`config.mk`:
```
export PLATFORM = asap7
export DESIGN_NAME = io_bridge
export DESIGN_NICKNAME = d
export VERILOG_FILES = /design/src/rtl/io_bridge.sv
export SDC_FILE = /design/constraint.sdc
export NUM_CORES = 1
export LEC_CHECK = 0
export BUFFER_PORTS_ARGS = -buffer_cell BUFx4_ASAP7_75t_R
export CORE_ASPECT_RATIO = 0.6
export CORE_MARGIN = 1
export CORE_UTILIZATION = 54
export CORNER = TC
export DETAILED_ROUTE_END_ITERATION = 16
export PLACE_DENSITY = 0.77
export SYNTH_ARGS = -nofsm -noshare
export SYNTH_HDL_FRONTEND = slang
export SYNTH_SLANG_ARGS = --single-unit
```
`constraint.sdc`:
```
# times in ps, capacitances in fF
create_clock -name clock -period 290 [get_ports clock]
set_input_delay 14.5 -clock clock [delete_from_list [all_inputs] [get_ports clock]]
set_output_delay 14.5 -clock clock [all_outputs]
set_load 0.5 [all_outputs]
```
`src/rtl/io_bridge.sv`:
```
// rtl/io_bridge.sv - host-side processor I/O bridge: host->core input FIFO and core->host output FIFO
// Optional feature macro IO_BRIDGE_STATS_EN adds rd_count/wr_count transfer counters.
module io_bridge #(
   parameter int DATA_W = 16,
   parameter int DEPTH  = 4,
   parameter int ADDR_W = 2
) (
   input  logic              clock,
   input  logic              rst,
   input  logic [DATA_W-1:0] host_in_data,
   input  logic              host_in_valid,
   output logic              host_in_ready,
   output logic [DATA_W-1:0] proc_read_in,
   input  logic              proc_rd,
   output logic              proc_rd_stall,
   input  logic [DATA_W-1:0] proc_write_out,
   input  logic              proc_wr,
   output logic [DATA_W-1:0] host_out_data,
   output logic              host_out_valid,
   input  logic              host_out_ready,
`ifdef IO_BRIDGE_STATS_EN
   output logic              overflow,
   output logic [15:0]       rd_count,
   output logic [15:0]       wr_count
`else
   output logic              overflow
`endif
);

   localparam logic [ADDR_W:0] CNT_FULL = (ADDR_W+1)'(DEPTH);

   logic [DATA_W-1:0] in_mem  [DEPTH];
   logic [DATA_W-1:0] out_mem [DEPTH];
   logic [ADDR_W-1:0] in_wp, in_rp, out_wp, out_rp;
   logic [ADDR_W:0]   in_cnt, out_cnt;

   logic in_full, in_empty, in_push, in_pop;
   logic out_full, out_empty, out_push, out_pop, out_drop;

   assign in_full   = (in_cnt == CNT_FULL);
   assign in_empty  = (in_cnt == '0);
   assign out_full  = (out_cnt == CNT_FULL);
   assign out_empty = (out_cnt == '0);

   // Every handshake is qualified with !rst so nothing moves during reset.
   assign host_in_ready = !in_full && !rst;
   assign in_push       = host_in_valid && host_in_ready;
   assign in_pop        = proc_rd && !in_empty && !rst;

   assign out_pop  = host_out_ready && !out_empty && !rst;
   assign out_push = proc_wr && !rst && (!out_full || out_pop);
   assign out_drop = proc_wr && !rst && out_full && !out_pop;

   assign proc_rd_stall  = in_empty || rst;
   assign proc_read_in   = (in_empty || rst) ? '0 : in_mem[in_rp];
   assign host_out_valid = !out_empty && !rst;
   assign host_out_data  = (out_empty || rst) ? '0 : out_mem[out_rp];

   always_ff @(posedge clock) begin
      if (in_push)
         in_mem[in_wp] <= host_in_data;
      if (out_push)
         out_mem[out_wp] <= proc_write_out;
   end

   always_ff @(posedge clock) begin
      if (rst) begin
         in_wp    <= '0;
         in_rp    <= '0;
         in_cnt   <= '0;
         out_wp   <= '0;
         out_rp   <= '0;
         out_cnt  <= '0;
         overflow <= 1'b0;
      end else begin
         if (in_push)
            in_wp <= in_wp + 1'b1;
         if (in_pop)
            in_rp <= in_rp + 1'b1;
         case ({in_push, in_pop})
            2'b10:   in_cnt <= in_cnt + 1'b1;
            2'b01:   in_cnt <= in_cnt - 1'b1;
            default: in_cnt <= in_cnt;
         endcase

         if (out_push)
            out_wp <= out_wp + 1'b1;
         if (out_pop)
            out_rp <= out_rp + 1'b1;
         case ({out_push, out_pop})
            2'b10:   out_cnt <= out_cnt + 1'b1;
            2'b01:   out_cnt <= out_cnt - 1'b1;
            default: out_cnt <= out_cnt;
         endcase

         if (out_drop)
            overflow <= 1'b1;
      end
   end

`ifdef IO_BRIDGE_STATS_EN
   // Dropped writes never reach out_push, so they are not counted.
   always_ff @(posedge clock) begin
      if (rst) begin
         rd_count <= '0;
         wr_count <= '0;
      end else begin
         if (in_pop)
            rd_count <= rd_count + 16'd1;
         if (out_push)
            wr_count <= wr_count + 16'd1;
      end
   end
`endif

endmodule

```
== Word level (Yosys, flattened, before mapping) ==
Memories as Yosys holds them, arrays and structs flattened. A register that Yosys moved wholly into a read port is not among the register bits.
Index checks and enable logic that the tools add are counted.

* Output and inout port bits: 36
* Bits of input ports: 38
* RAM bits: 128
* Logic and storage cells: 59
* Flip-flop bits (word level): 15
* Memories: 2

* Reductions and logical operators: 24
* Equal/unequal tests: 6
* Muxes and demuxes: 12
* Add/subtract/negate cells: 8

{| class="wikitable"
|+ Memory list
! memory !! depth !! width !! read ports !! clocked after Yosys merged registers in !! wr ports !! RTL line !! text
|-
| in_mem || 4 || 16 || 1 || 1 || 1 || 32 || <nowiki>logic [DATA_W-1:0] in_mem [DEPTH];</nowiki>
|-
| out_mem || 4 || 16 || 1 || 1 || 1 || 33 || <nowiki>logic [DATA_W-1:0] out_mem [DEPTH];</nowiki>
|}

{| class="wikitable"
|+ Operators with widths
! cell !! number
|-
| $mux 16 || 2
|-
| $pmux 3 s2 || 2
|-
| $logic_and 1x1->1 || 11
|-
| $add 2x1->2 const B || 4
|-
| $mux 2 || 4
|-
| $add 3x1->3 const B || 2
|-
| $eq 3x3->1 const B || 2
|-
| $logic_not 1->1 || 6
|-
| $logic_not 3->1 || 2
|-
| $sub 3x1->3 const B || 2
|-
| $eq 2x1->1 const B || 2
|-
| $eq 2x2->1 const B || 2
|-
| $mux 1 || 4
|-
| $reduce_bool 2->1 || 2
|-
| $logic_or 1x1->1 || 3
|}

== Depth between registers and ports, before layout ==
Gate-level depths: netlist (run 1).

* Depth in word-level cells: 8
* Depth in mapped cells: 8
* Depth with buffers taken out: 6

== Worst setup path before layout (run 1) ==
OpenSTA, ideal clock, no wires.

* Path kind: flip-flop to flip-flop
* From: reg out_cnt[1]
* To: mem out_mem[0][10]
* Arrival time: 234.7 ps
* Path buffers: 2
* Clock period less this slack: 254.6 ps
* Data required time: 270.1 ps
* Path slack: 35.4 ps
* Setup time: 19.9 ps
* Cell stages (with the launch flop): 7
* Cell sequence: DFFHQNx1 -> INVx1 -> OR4x1 -> BUFx6f -> NAND2x1 -> BUFx3 -> AO21x1

* Longest elaborated chain between the ends: 8
* Elaborated cells on any way between the ends: 10
* Classes of those cells: eq/ne: 1; mux: 2; reduce/logical: 7

{| class="wikitable"
|+ Ends and longest elaborated chain
! item !! RTL line !! text
|-
| start, declared || 35 || <nowiki>logic [ADDR_W:0] in_cnt, out_cnt;</nowiki>
|-
| start signal, assigned || 91 || <nowiki>2'b10: out_cnt <= out_cnt + 1'b1;</nowiki>
|-
| start signal, assigned || 92 || <nowiki>2'b01: out_cnt <= out_cnt - 1'b1;</nowiki>
|-
| start signal, assigned || 93 || <nowiki>default: out_cnt <= out_cnt;</nowiki>
|-
| $logic_not 3->1 || 43 || <nowiki>assign out_empty = (out_cnt == '0);</nowiki>
|-
| $logic_not 1->1 || 50 || <nowiki>assign out_pop = host_out_ready && !out_empty && !rst;</nowiki>
|-
| $logic_and 1x1->1 (2 in series) || 50 ||
|-
| $logic_or 1x1->1 (*) || 51 || <nowiki>assign out_push = proc_wr && !rst && (!out_full || out_pop);</nowiki>
|-
| $logic_and 1x1->1 (*) || 51 ||
|-
| $mux 1 (*) || 62 || <nowiki>if (out_push)</nowiki>
|-
| $mux 1 (not written as such) (*) || 63 || <nowiki>out_mem[out_wp] <= proc_write_out;</nowiki>
|-
| end, declared || 33 ||
|}

Every way passes the cells marked *; elsewhere a longest branch is shown, timed or not.

==> results of run 1 <==
==> routing by layer <==
| metal | vias up | share of wire, % |
|---|---|---|
| M1 | 3174 | - |
| M4 | 59 | 17 |
| M7 | - | 0 |
| M5 | 0 | 1.9 |
| M2 | 4175 | 41 |
| M3 | 659 | 41 |
| M6 | 0 | 0 |
==> worst max-delay path by stage <==
| stage | start | to | slack, ps | cells past startpoint |
|---|---|---|---|---|
| 5_1_grt | register | proc_read_in[1] | -25 | 6 |
| 3_5_place_dp | in_cnt[1] | in_wp[1] | 37 | 5 |
| 6_report | register | host_out_data[15] | -19 | 5 |
| 2_1_floorplan | out_cnt[1] | out_mem[0][10] | 35 | 6 |
| 3_3_place_gp | in_cnt[1] | in_wp[1] | 40 | 5 |
| 4_1_cts | register | proc_read_in[14] | -13 | 6 |
==> state kept, by name, indices dropped and copies added (netlist names), named ones only <==
signal and cells:
out_rp 2, overflow 1, out_mem 64, in_wp 2, in_cnt 3, in_mem 64, out_cnt 3, out_wp 2
in_rp 2
==> power by group through the flow <==
stage               sequential [uW]  clock [uW]  combinational (uW)
global placement                870           0                 331
floorplan                       866           0                 279
global route                    863         684                 393
CTS                             856         664                 368
detailed placement              871           0                 334
finish                          858         662                 373
==> worst max-delay path, cell delays in order, from the launching register on <==
cell,delay (ps)
DFFHQNx2_ASAP7_75t_R,65
BUFx16f_ASAP7_75t_R,31
NAND2x1_ASAP7_75t_R,13
OA211x2_ASAP7_75t_R,36
OA21x2_ASAP7_75t_R,25
BUFx4_ASAP7_75t_R,25
==> kinds of logic after synthesis <==
family / Yosys count / share of synthesized area (%)
AO/OA/AOI/OAI: 247 / 24.4
XOR/XNOR: 5 / 0.783
buffers and inverters: 206 / 11.4
flip-flops: 147 / 41.9
AND/OR/NAND/NOR: 247 / 21.6
==> stage by stage <==
stage | TNS, ps | instance area, um2 | power (uW)
finish | -419 | 127 | 1890
detailed placement | 0 | 110 | 1210
global placement | 0 | 110 | 1200
global route | -678 | 127 | 1940
floorplan | 0 | 102 | 1140
CTS | -301 | 126 | 1890
==> cell usage after synthesis, types with 2 or more instances <==
| cell type | instances | share of area (%) |
|---|---|---|
| OAI21x1_ASAP7_75t_R | 3 | 0.34 |
| BUFx6f_ASAP7_75t_R | 10 | 1.4 |
| AND3x1_ASAP7_75t_R | 125 | 11 |
| NAND2x2_ASAP7_75t_R | 3 | 0.43 |
| AO21x2_ASAP7_75t_R | 16 | 1.6 |
| AND4x2_ASAP7_75t_R | 3 | 0.34 |
| OA211x2_ASAP7_75t_R | 68 | 7.7 |
| OA21x2_ASAP7_75t_R | 53 | 5.3 |
| XOR2x2_ASAP7_75t_R | 2 | 0.31 |
| NAND2x1_ASAP7_75t_R | 71 | 6.1 |
| BUFx3_ASAP7_75t_R | 11 | 0.94 |
| AO21x1_ASAP7_75t_R | 102 | 8.7 |
| XNOR2x2_ASAP7_75t_R | 3 | 0.47 |
| AOI21x1_ASAP7_75t_R | 2 | 0.23 |
| INVx3_ASAP7_75t_R | 2 | 0.14 |
| OR3x1_ASAP7_75t_R | 22 | 1.9 |
| AND2x2_ASAP7_75t_R | 7 | 0.60 |
| INVx1_ASAP7_75t_R | 145 | 6.2 |
| NOR2x1_ASAP7_75t_R | 4 | 0.34 |
| BUFx2_ASAP7_75t_R | 37 | 2.6 |
| OR4x1_ASAP7_75t_R | 7 | 0.70 |
| DFFHQNx1_ASAP7_75t_R | 147 | 42 |
==> layout by cell type, fill, tap and decap left out, drive strengths merged <==
master  instances
BUF           224
INV           154
DFFHQN        147
AND3          125
AO21          118
NAND2          74
OA211          68
OA21           53
OR3            22
AND2            8
OR4             7
NOR2            4
AND4            4
OAI21           3
XNOR2           3
XOR2            2
AOI21           2
OR2             1
AO32            1
AOI221          1
OR5             1
AND5            1
AOI211          1
==> repair_timing <==
action / 4_1_cts / 5_1_grt
resized for setup: 77 / 15
cloned: 8 / 0
hold buffers: 78 / 1
endpoints found under the setup margin: 33 / 33
pin swaps: 21 / 23
setup buffers: 6 / 2
hold endpoints to repair: 139 / 2
==> layout make-up <==
class / instances / area [um2] / area share [%]
multi-input combinational: 499 / 49.0 / 38.6
sequential: 147 / 42.9 / 33.8
timing repair buffer: 198 / 19.9 / 15.7
inverter: 148 / 6.59 / 5.20
clock buffer: 26 / 5.60 / 4.42
tap: 78 / 2.27 / 1.79
clock inverter: 6 / 0.554 / 0.437
==> results.txt, run 1 <==
The peak ir drop on the vdd network is roughly 0.0060 V. The data required time at the worst endpoint is approximately 280 ps. The max capacitance violation total came out at 0. The average instance area after synthesis came out at approximately 0.12 um2.

The final routed wirelength across all metal layers is around 2300 um. The first global-routing pass estimated between 3000 and 4000 um of wire. The clock insertion delay at the later pin of the skew report came out at 88 ps. The total CTS buffers is 17. The number of clock sinks is 147. The most used flip-flop cell after synthesis is DFFHQNx1_ASAP7_75t_R. Of all flip-flops after synthesis, the portion carrying an async set or reset was 0%. The final-report hold violation count is 0.

The via total after detailed routing is slightly above 8000. The largest buffer count on any clock path is 2. At the pin with the least slew margin, the transition time is around 88 ps. The net count reported at finish is roughly 1000. The M2 demand-to-capacity share in global routing is ~31%. The tightest slew margin relative to the limit is slightly above 70%. The total of buffers placed on input and output ports is between 70 and 80. Global routing consumed, over all layers together, ~11% of the routing resources. The setup slack of the most critical reg-to-reg path is 9 ps. In this run, distinct cell masters in the synthesized netlist total 31. The pin count of the biggest net entering global routing is roughly 40. For hold timing, the worst endpoint is in_cnt[2]. The post-route core utilization came out at ~68%. In this run the cell area of the synthesized design comes to about 100 um2. The wire length on M3 is between 900 and 1000 um. The worst setup path is captured at a primary output. The M4 routed wirelength came out at around 390 um. The relative contribution of combinational cells to total power is approximately a fifth. The minimum setup slack in the final design is -18.5 ps. The worst setup path is of the register to primary output kind. The first-iteration detailed-routing DRC count is slightly below 200. The final estimated routing congestion in global placement came out at ~0.55. The detail-routed via count per cell came out at roughly 7.3. The areal power density over the cells is roughly 15000 nW/um2. Including well taps, the total number of placed cells is around 980. TritonCTS built the clock tree.

The filler cells instantiated in the layout total roughly 950. The time the final worst path needs with I/O delays and setup came out at between 300 and 400 ps. The global routing usage on M3 came out at between 10% and 20%. The data arrival time of the critical path came out at 294 ps. The start point of the worst hold path is host_in_valid.

Summed over all cells, the static leakage comes to approximately 0.13 uW. The first-pass detailed-route iteration total came out at 4. The count of cells along the worst register-to-register path came out at 6. Along the worst hold path, the cell count comes to 5.

The aggregate global routing overflow is 0. Relative to the synthesized area, the layout overhead comes to 23.8%. The number of global-route vias before repair is ~7300. 74 I/O pins were placed. In this run the core area contains 39 standard-cell rows. The maximum fanout encountered on the critical timing path came out at 40. Setup repair after global routing could not meet its margin everywhere.

The final HPWL from detailed placement came out at roughly 1400 um. The internal portion of the total power is 1420 uW. The final reports fail on setup timing.

The startpoint identified for the worst register-to-register timing path is out_cnt[0]. In the final layout, the share of cells above drive strength 1 is around two fifths. The full die area is 251 um2. The run finished, with violations left.

The final setup skew came out at approximately 10 ps. The number of non-filler instances in the completed layout is ~1100. Counting flops and latches in the post-synthesis netlist gives between 100 and 150. Hold is met by about 3.2 ps. The CTS clock-pin slew for the worst setup and hold paths came out at roughly 16 ps. The maximum frequency from static timing analysis came out at 3.24 GHz. Synthesis handed over a netlist of 852 instances. The switching part of the total came out at between 20% and 30%. In this run the critical register-to-register path is captured at out_mem[1][8]. The die extent in y came out at between 10 and 15 um. The clock tree synthesis step divided the H-tree into 4 levels. At the placement stage, the worst setup path has a slack of between 30 and 40 ps. The part of the total power dissipated in the clock network is approximately a third. The sequential group share of total power is between 40% and 50%.

For this design the total switching power over the nets is around 470 uW. In this run the worst hold path is classified as primary input to register. The count of inserted antenna diode cells is 0. The global routing stage identified its most utilized layer as M2. Sequential elements use 41.9% of the synthesized area. The number of pins exceeding their max-slew limit in the final report came to 0. For this run, the number of Yosys warnings is 1.

Dividing the final minimum period by the clock period gives 106%. Setup violations remaining at the end of the flow were counted as 32. The M4 track demand over resource is under 10%. The area of the core region came out at approximately 190 um2. The number of nets in the synthesized netlist is ~900.

The starting utilization of the core area is 54.9%. The remaining number of nets flagged by the antenna check after routing is 0. The launching element type of the critical path is a register. The cell sitting at the root of the clock tree is a BUFx4_ASAP7_75t_R. The floorplan die width came out at roughly 20 um. The detailed-route DRC error count is 0. The average wire length per cell after detail routing is roughly 2.1 um.

For this block, wires on M2 add up to 928 um.
No activity file was read; power rests on OpenSTA's default activity.
==> inputs of run 2 (changes only) <==
- BUFFER_PORTS_ARGS: -buffer_cell BUFx4_ASAP7_75t_R -> unset
- DONT_BUFFER_PORTS: unset -> 1
- PLACE_DENSITY: 0.77 -> 0.76
- clock period: 290 -> 260 ps (I/O delays scaled with it)
==> run 2 against run 1 <==
The flow still finishes with violations (setup timing). Sequential power grew 11%. Cell count grew 3.4%. Global-route usage grew 0.16 points. Core utilization shrank 0.60 points. First-iteration DRC count grew 47%. Clock-buffer cell count shrank 2. Sequential share of layout area grew 0.31 points. Register-to-register slack lost 9 ps. Critical endpoint is now proc_read_in[2].
==> results.txt, run 2 (synthesized netlist as in run 1, its figures left out) <==
The start point of the worst hold path is proc_write_out[15]. The final-report hold violation count came to 0 (unchanged). The row count came out at 39 (unchanged). The final routed wirelength across all metal layers came out at 2440 um (+6.7%).

The first-iteration detailed-routing DRC count is 290 (+47%). The placed cell area came out at 103 um2 (-6.6%). The area occupied by registers came out at 42.9 um2 (about the same). The data required time at the worst endpoint is 247 ps (-29 ps). The top-level port count is 74 (unchanged). The starting utilization of the core area is 54.9% (unchanged). The first-pass GRT wire length is 3700 um (+2.0%).

The global routing usage on M3 was 20.6% (+1.8 points). The aggregate global routing overflow came to 0 (unchanged). The final estimated routing congestion in global placement is 0.560 (+2.4%). The detail-routed via count per cell is 7.41 (+1.2%). The reg-to-reg startpoint is out_cnt[0]. STA classifies the critical path startpoint as a register. Setup repair after global routing could not meet its margin everywhere.

The average wire length per cell after detail routing came out at 2.14 um (+3.1%). The largest buffer count on any clock path is 2 (unchanged). The combined area of the multi-input logic cells came to 48.2 um2 (-1.5%). The share of layout cells above drive strength 1 came out at 41.3% (+1.0 points).

The kind of capture point of the worst setup path is a primary output. The total of buffers placed on input and output ports came out at 0 (-100%). The areal power density over the cells came out at 16300 nW/um2 (+8.9%).

The die extent in y is 12.7 um (unchanged). The final HPWL from detailed placement came out at 1390 um (-0.44%). The clock insertion delay at the later pin of the skew report is 84 ps (-4 ps). The number of clock sinks came to 147 (unchanged). The critical path is of the register to primary output type.

The synthesis-to-layout area growth is 22.7%. The CTS clock-pin slew for the worst setup and hold paths came out at 16 ps (about the same). The worst hold slack is 1.84 ps (-1.31 ps). The count of inserted antenna diode cells came to 0 (unchanged).

The full die area came out at 251 um2 (unchanged). The maximum frequency from static timing analysis is roughly 3.5 GHz. The maximum fanout encountered on the critical timing path was 16 (-60%).

The period utilization is 110%. The flow ran to the end, but the final reports show violations. The M2 demand-to-capacity share in global routing came to 29.6% (-1.0 points). The count of filler cells inserted in the layout was 904 (-5.2%). The remaining number of nets flagged by the antenna check after routing is 0 (unchanged). The final setup skew is 5.66 ps (-4.76 ps).

The peak ir drop on the vdd network is 0.00609 V (+1.6%). The tree is rooted in a BUFx4_ASAP7_75t_R. The pin count of the biggest net entering global routing was 65 (+59%). The number of global-route vias before repair was 7610 (+4.2%). TritonCTS built the clock tree. The final design area excluding fillers is 126 um2 (-0.89%). The most congested layer reported by global routing is M2. The area of the core region is 187 um2 (unchanged). The total CTS buffers is 17 (unchanged).

The final reports fail on setup timing. The first-pass detailed-route iteration total was 4 (unchanged). The minimum setup slack in the final design came out at -25.0 ps (-6.46 ps). The number of H-tree levels is 4 (unchanged). The number of pins exceeding their max-slew limit in the final report was 0 (unchanged). Leaving out fill and tap cells, the most frequent cell in the layout is BUFx2_ASAP7_75t_R. The via total after detailed routing came out at 8449 (+4.7%). Leaving out fill and tap cells, the most frequent cells in the layout are BUFx2_ASAP7_75t_R (185), DFFHQNx1_ASAP7_75t_R (144), INVx1_ASAP7_75t_R (143).

The tightest slew margin relative to the limit is 71.6% (-0.94 points). The leakage power is 0.126 uW (-4.3%). The transition at the pin with the smallest max-transition slack came out at 91.0 ps (+3.02 ps). The max capacitance violation total is 0 (unchanged).

In the final layout, the registers with the most flip-flops are in_mem: 64 flops, out_mem: 64 flops. The classification of the worst-slack hold path is primary input to register. The time the final worst path needs with I/O delays and setup came out at ~280 ps.

The M4 track demand over resource came to 4.24% (-0.24 points). The detailed-route DRC error count came to 0 (unchanged). The overall global routing resource usage came out at 11.4% (+0.16 points). The count of endpoints failing setup in the final report is 36 (+13%). The floorplan die width is 19.8 um (unchanged).

The net count reported at finish came out at 1087 (+3.6%). The data arrival time of the critical path is 272 ps (-22 ps).
==> run 2: metal layers <==
| layer | wire length, um | share of wire [%] |
|---|---|---|
| M2 | 955 | 39 |
| M3 | 1070 | 44 |
| M4 | 367 | 15 |
| M5 | 42 | 1.7 |
| M6 | 3 | 0.12 |
| M7 | 0 | 0 |
==> run 2: through the flow <==
stage | setup TNS (ps) | util (%) | total power (uW) | worst slack, ps | std cells
2_1_floorplan | 0 | - | 1280 | 5.43 | 852
3_3_place_gp | 0 | 55.1 | 1300 | 15.7 | 904
3_5_place_dp | 0 | 55.1 | 1310 | 8.93 | 904
4_1_cts | -625 | 65.9 | 2030 | -21.5 | 1120
5_1_grt | -970 | 67.4 | 2090 | -31.5 | 1140
6_report | -629 | 67.4 | 2040 | -25.0 | 1140
==> run 2: worst paths after layout <==
path,to,slack (ps),cells after the start
worst max-delay path,proc_read_in[2],-25,5
worst min-delay path,out_mem[1][15],2,5
worst max register to register,out_mem[3][8],-0.4,7
worst min register to register,in_mem[3][12],66,2
==> run 2: repair_timing <==
action,in CTS,in global routing
hold endpoints to repair,147,44
resized for setup,22,19
setup endpoints to repair,33,37
setup buffers,1,10
hold buffers,179,5
pin swaps,4,5
gates cloned,4,5
==> run 2: critical path: stages (launching register included) <==
cell and delay (ps):
DFFHQNx2_ASAP7_75t_R 57, BUFx6f_ASAP7_75t_R 25, BUFx12f_ASAP7_75t_R 26, NAND2x1_ASAP7_75t_R 10, OA211x2_ASAP7_75t_R 35, OA21x2_ASAP7_75t_R 26
==> run 2: where the power goes <==
group          internal (uW)  total, uW  switching, uW
Sequential               883        952           69.6
Clock                    398        682            283
Combinational            234        409            174
Total                   1520       2040            528
==> run 2: final cells by class <==
cell class / count / area share [%]
clock buffers: 24 / 3.84
clock inverters: 8 / 0.580
inverters: 148 / 5.24
multi-input cells: 499 / 38.4
flip-flops and latches: 147 / 34.1
well taps: 78 / 1.81
repair buffers: 236 / 16.0
==> inputs of run 3 (changes only) <==
- CORE_MARGIN: 1 -> 2.5
- CTS_CLUSTER_SIZE: unset -> 10
- SETUP_SLACK_MARGIN: unset -> 15.0
==> run 3 against run 2 <==
The run still ends with setup timing unresolved. Sequential power about the same. Clock power grew 24%. Cell count decreased by 1.1%. Largest power group unchanged. Die area increased by 42%. Critical path type unchanged. Critical path depth shrank 1.
==> results.txt, run 3 (synthesized netlist as in run 1, its figures left out) <==
The library cell used most frequently in the layout, excluding fill and tap cells, is BUFx2_ASAP7_75t_R. The number of cells on the worst hold path came out at 5 (unchanged). The final routed wirelength across all metal layers came to 2790 um (+14%). The die extent in y came out at 15.7 um (+24%). The full die area came to 357 um2 (+42%). The M4 track demand over resource is 4.18% (-0.057 points). The placed cell area was 103 um2 (-0.17%). The area occupied by registers came out at 42.9 um2 (about the same). The top-level port count is 74 (unchanged). For this design, the slowest cell found on the critical path is DFFHQNx1_ASAP7_75t_R.

The average wire length per cell after detail routing is 2.47 um (+15%). The minimum setup slack in the final design came out at -25.7 ps (-0.732 ps). The largest buffer count on any clock path came to 2 (unchanged). The kind of capture point of the worst setup path is a primary output. The row count came to 38 (-2.6%).

The worst hold slack came out at 2.43 ps (+0.586 ps). The maximum frequency from static timing analysis came out at 3.50 GHz (-0.26%). The count of filler cells inserted in the layout is 817 (-9.6%).

The final design area excluding fillers is 128 um2 (+2.1%). The count of endpoints failing setup in the final report is 60 (+67%). Among cell families on the critical path, the largest total delay comes from compound AO/OA/AOI/OAI gates. The detailed-route DRC error count came out at 0 (unchanged). The via total after detailed routing came out at 8691 (+2.9%).

The number of pins exceeding their max-slew limit in the final report is 0 (unchanged). The peak ir drop on the vdd network is 0.00828 V (+36%). The overall global routing resource usage was 8.80% (-2.6 points). The period utilization came out at 110% (+0.28 points). The most congested layer reported by global routing is M2. The clock tree from TritonCTS is done. The signal on the critical path passes through NAND2x1 > OA21x2 > BUFx4f > OA21x2. The data arrival time of the critical path is 273 ps (about the same).

The combined area of the multi-input logic cells is 49.3 um2 (+2.2%). The post-route total power is 2210 uW (+8.2%). The remaining number of nets flagged by the antenna check after routing is 0 (unchanged). The most common cell type on the critical path is OA21x2_ASAP7_75t_R.

In the layout the commonest cells are BUFx2_ASAP7_75t_R (161), DFFHQNx1_ASAP7_75t_R (145), INVx1_ASAP7_75t_R (140). The final-report hold violation count is 0 (unchanged). The count of cells along the worst register-to-register path came out at 7 (unchanged).

The switching part of the total came out at 24.2% (-1.6 points). The setup slack after placement is 7.71 ps (-1.22 ps). The final HPWL from detailed placement came to 1550 um (+11%).

The maximum fanout encountered on the critical timing path is 16 (unchanged). The total CTS buffers came to 17 (unchanged). The M2 demand-to-capacity share in global routing came out at 20.4% (-9.1 points).

The total of buffers placed on input and output ports came out at 0 (unchanged). The max capacitance violation total was 0 (unchanged). The launching element type of the critical path is a register. The first-pass GRT wire length came out at 4040 um (+9.4%). The part of the total power dissipated in the clock network was 38.3% (+4.9 points). The CTS clock-pin slew for the worst setup and hold paths was 17 ps (about the same). The sequential group share of total power is 43.1% (-3.5 points). The detail-routed via count per cell came out at 7.70 (+4.0%).

The time the final worst path needs with I/O delays and setup is 286 ps (+0.732 ps). The count of inserted antenna diode cells is 0 (unchanged). The final reports fail on setup timing. The net count reported at finish came to 1077 (-0.92%).

The synthesis-to-layout area growth came out at 25.2%. The transition at the pin with the smallest max-transition slack came out at 98.4 ps (+7.43 ps). The area of the core region is 182 um2 (-2.6%). The tightest min-delay check is of the primary input to register type. The clock tree root buffer cell is BUFx4_ASAP7_75t_R. The cell count along the critical path is 4 (-1). The first-pass detailed-route iteration total came out at 4 (unchanged). The share of layout cells above drive strength 1 is 41.5% (+0.20 points). The leakage power came out at 0.133 uW (+5.3%). The net load switching power is 534 uW (+1.3%). The relative contribution of combinational cells to total power came out at 18.5% (-1.5 points). The areal power density over the cells is 17200 nW/um2 (+6.0%). The largest registers in the layout are in_mem: 64 flops, out_mem: 64 flops. The number of global-route vias before repair is 7892 (+3.7%). The global routing usage on M3 came to 15.9% (-4.7 points).

The number of clock sinks is 147 (unchanged). The final estimated routing congestion in global placement is 0.545 (-2.7%). The clock insertion delay at the later pin of the skew report came out at 85 ps (about the same). The final total negative setup slack is -789 ps (-160 ps).

The internal power consumption came out at 1680 uW (+11%). The highest cell delay on the worst timing path is 56 ps (about the same). The flow ran to the end, but the final reports show violations. The number of H-tree levels is 4 (unchanged). The floorplan die width was 22.8 um (+15%).

The setup path with the least slack is of type register to primary output. The tightest slew margin relative to the limit is 69.2% (-2.3 points). The starting utilization of the core area was 56.4% (+1.4 points). The final setup skew was 5.46 ps (-0.197 ps). The first-iteration detailed-routing DRC count came out at 277 (-4.5%).

The number of buffers and inverters on the critical path is 1 (-1). Setup repair after global routing could not meet its margin everywhere. The pin count of the biggest net entering global routing is 65 (unchanged). The data required time at the worst endpoint was 247 ps (about the same).

The aggregate global routing overflow came out at 0 (unchanged).
run 3: final timing paths:
kind	slack, ps	startpoint	end
worst min register to register	64	out_mem[2][4]	out_mem[2][4]
worst max-delay path	-26	in_cnt[0]	proc_read_in[8]
worst max register to register	-6	out_cnt[1]	out_mem[1][7]
worst min-delay path	2	host_in_valid	in_cnt[2]
run 3: area by class of cell:
type,instances,area share [%]
flip-flops and latches,147,33.5
clock inverters,4,0.262
clock buffers,28,5.30
inverters,148,5.18
repair buffers,221,15.6
multi-input cells,504,38.5
well taps,76,1.73
run 3: repair_timing:
item	4_1_cts	5_1_grt
gates resized for setup	34	38
pin swaps	18	54
hold buffers	155	8
setup buffers	8	8
setup endpoints to repair	155	143
endpoints found under the hold margin	147	23
gates cloned	10	12
run 3: layer usage:
| layer | routed length (um) | up-vias |
|---|---|---|
| M7 | 0 | - |
| M6 | 0 | 0 |
| M5 | 95 | 2 |
| M4 | 531 | 109 |
| M3 | 1220 | 897 |
| M2 | 936 | 4446 |
| M1 | - | 3237 |
run 3: worst min-delay path, cell delays in order:
cell                  delay, ps
BUFx2_ASAP7_75t_R            15
BUFx2_ASAP7_75t_R            23
INVx1_ASAP7_75t_R            14
OR4x1_ASAP7_75t_R            20
AOI221x1_ASAP7_75t_R         16
run 3: power by group through the flow:
| stage | registers (uW) | logic, uW | clock network (uW) |
|---|---|---|---|
| 2_1_floorplan | 966 | 311 | 0 |
| 3_3_place_gp | 970 | 330 | 0 |
| 3_5_place_dp | 973 | 337 | 0 |
| 4_1_cts | 954 | 395 | 844 |
| 5_1_grt | 960 | 428 | 869 |
| 6_report | 953 | 410 | 847 |
run 3: per-stage QoR:
| step | instances | util, % |
|---|---|---|
| global placement | 897 | 56.5 |
| CTS | 1102 | 68.5 |
| finish | 1128 | 70.6 |
| floorplan | 852 | - |
| global route | 1128 | 70.6 |
| detailed placement | 897 | 56.5 |
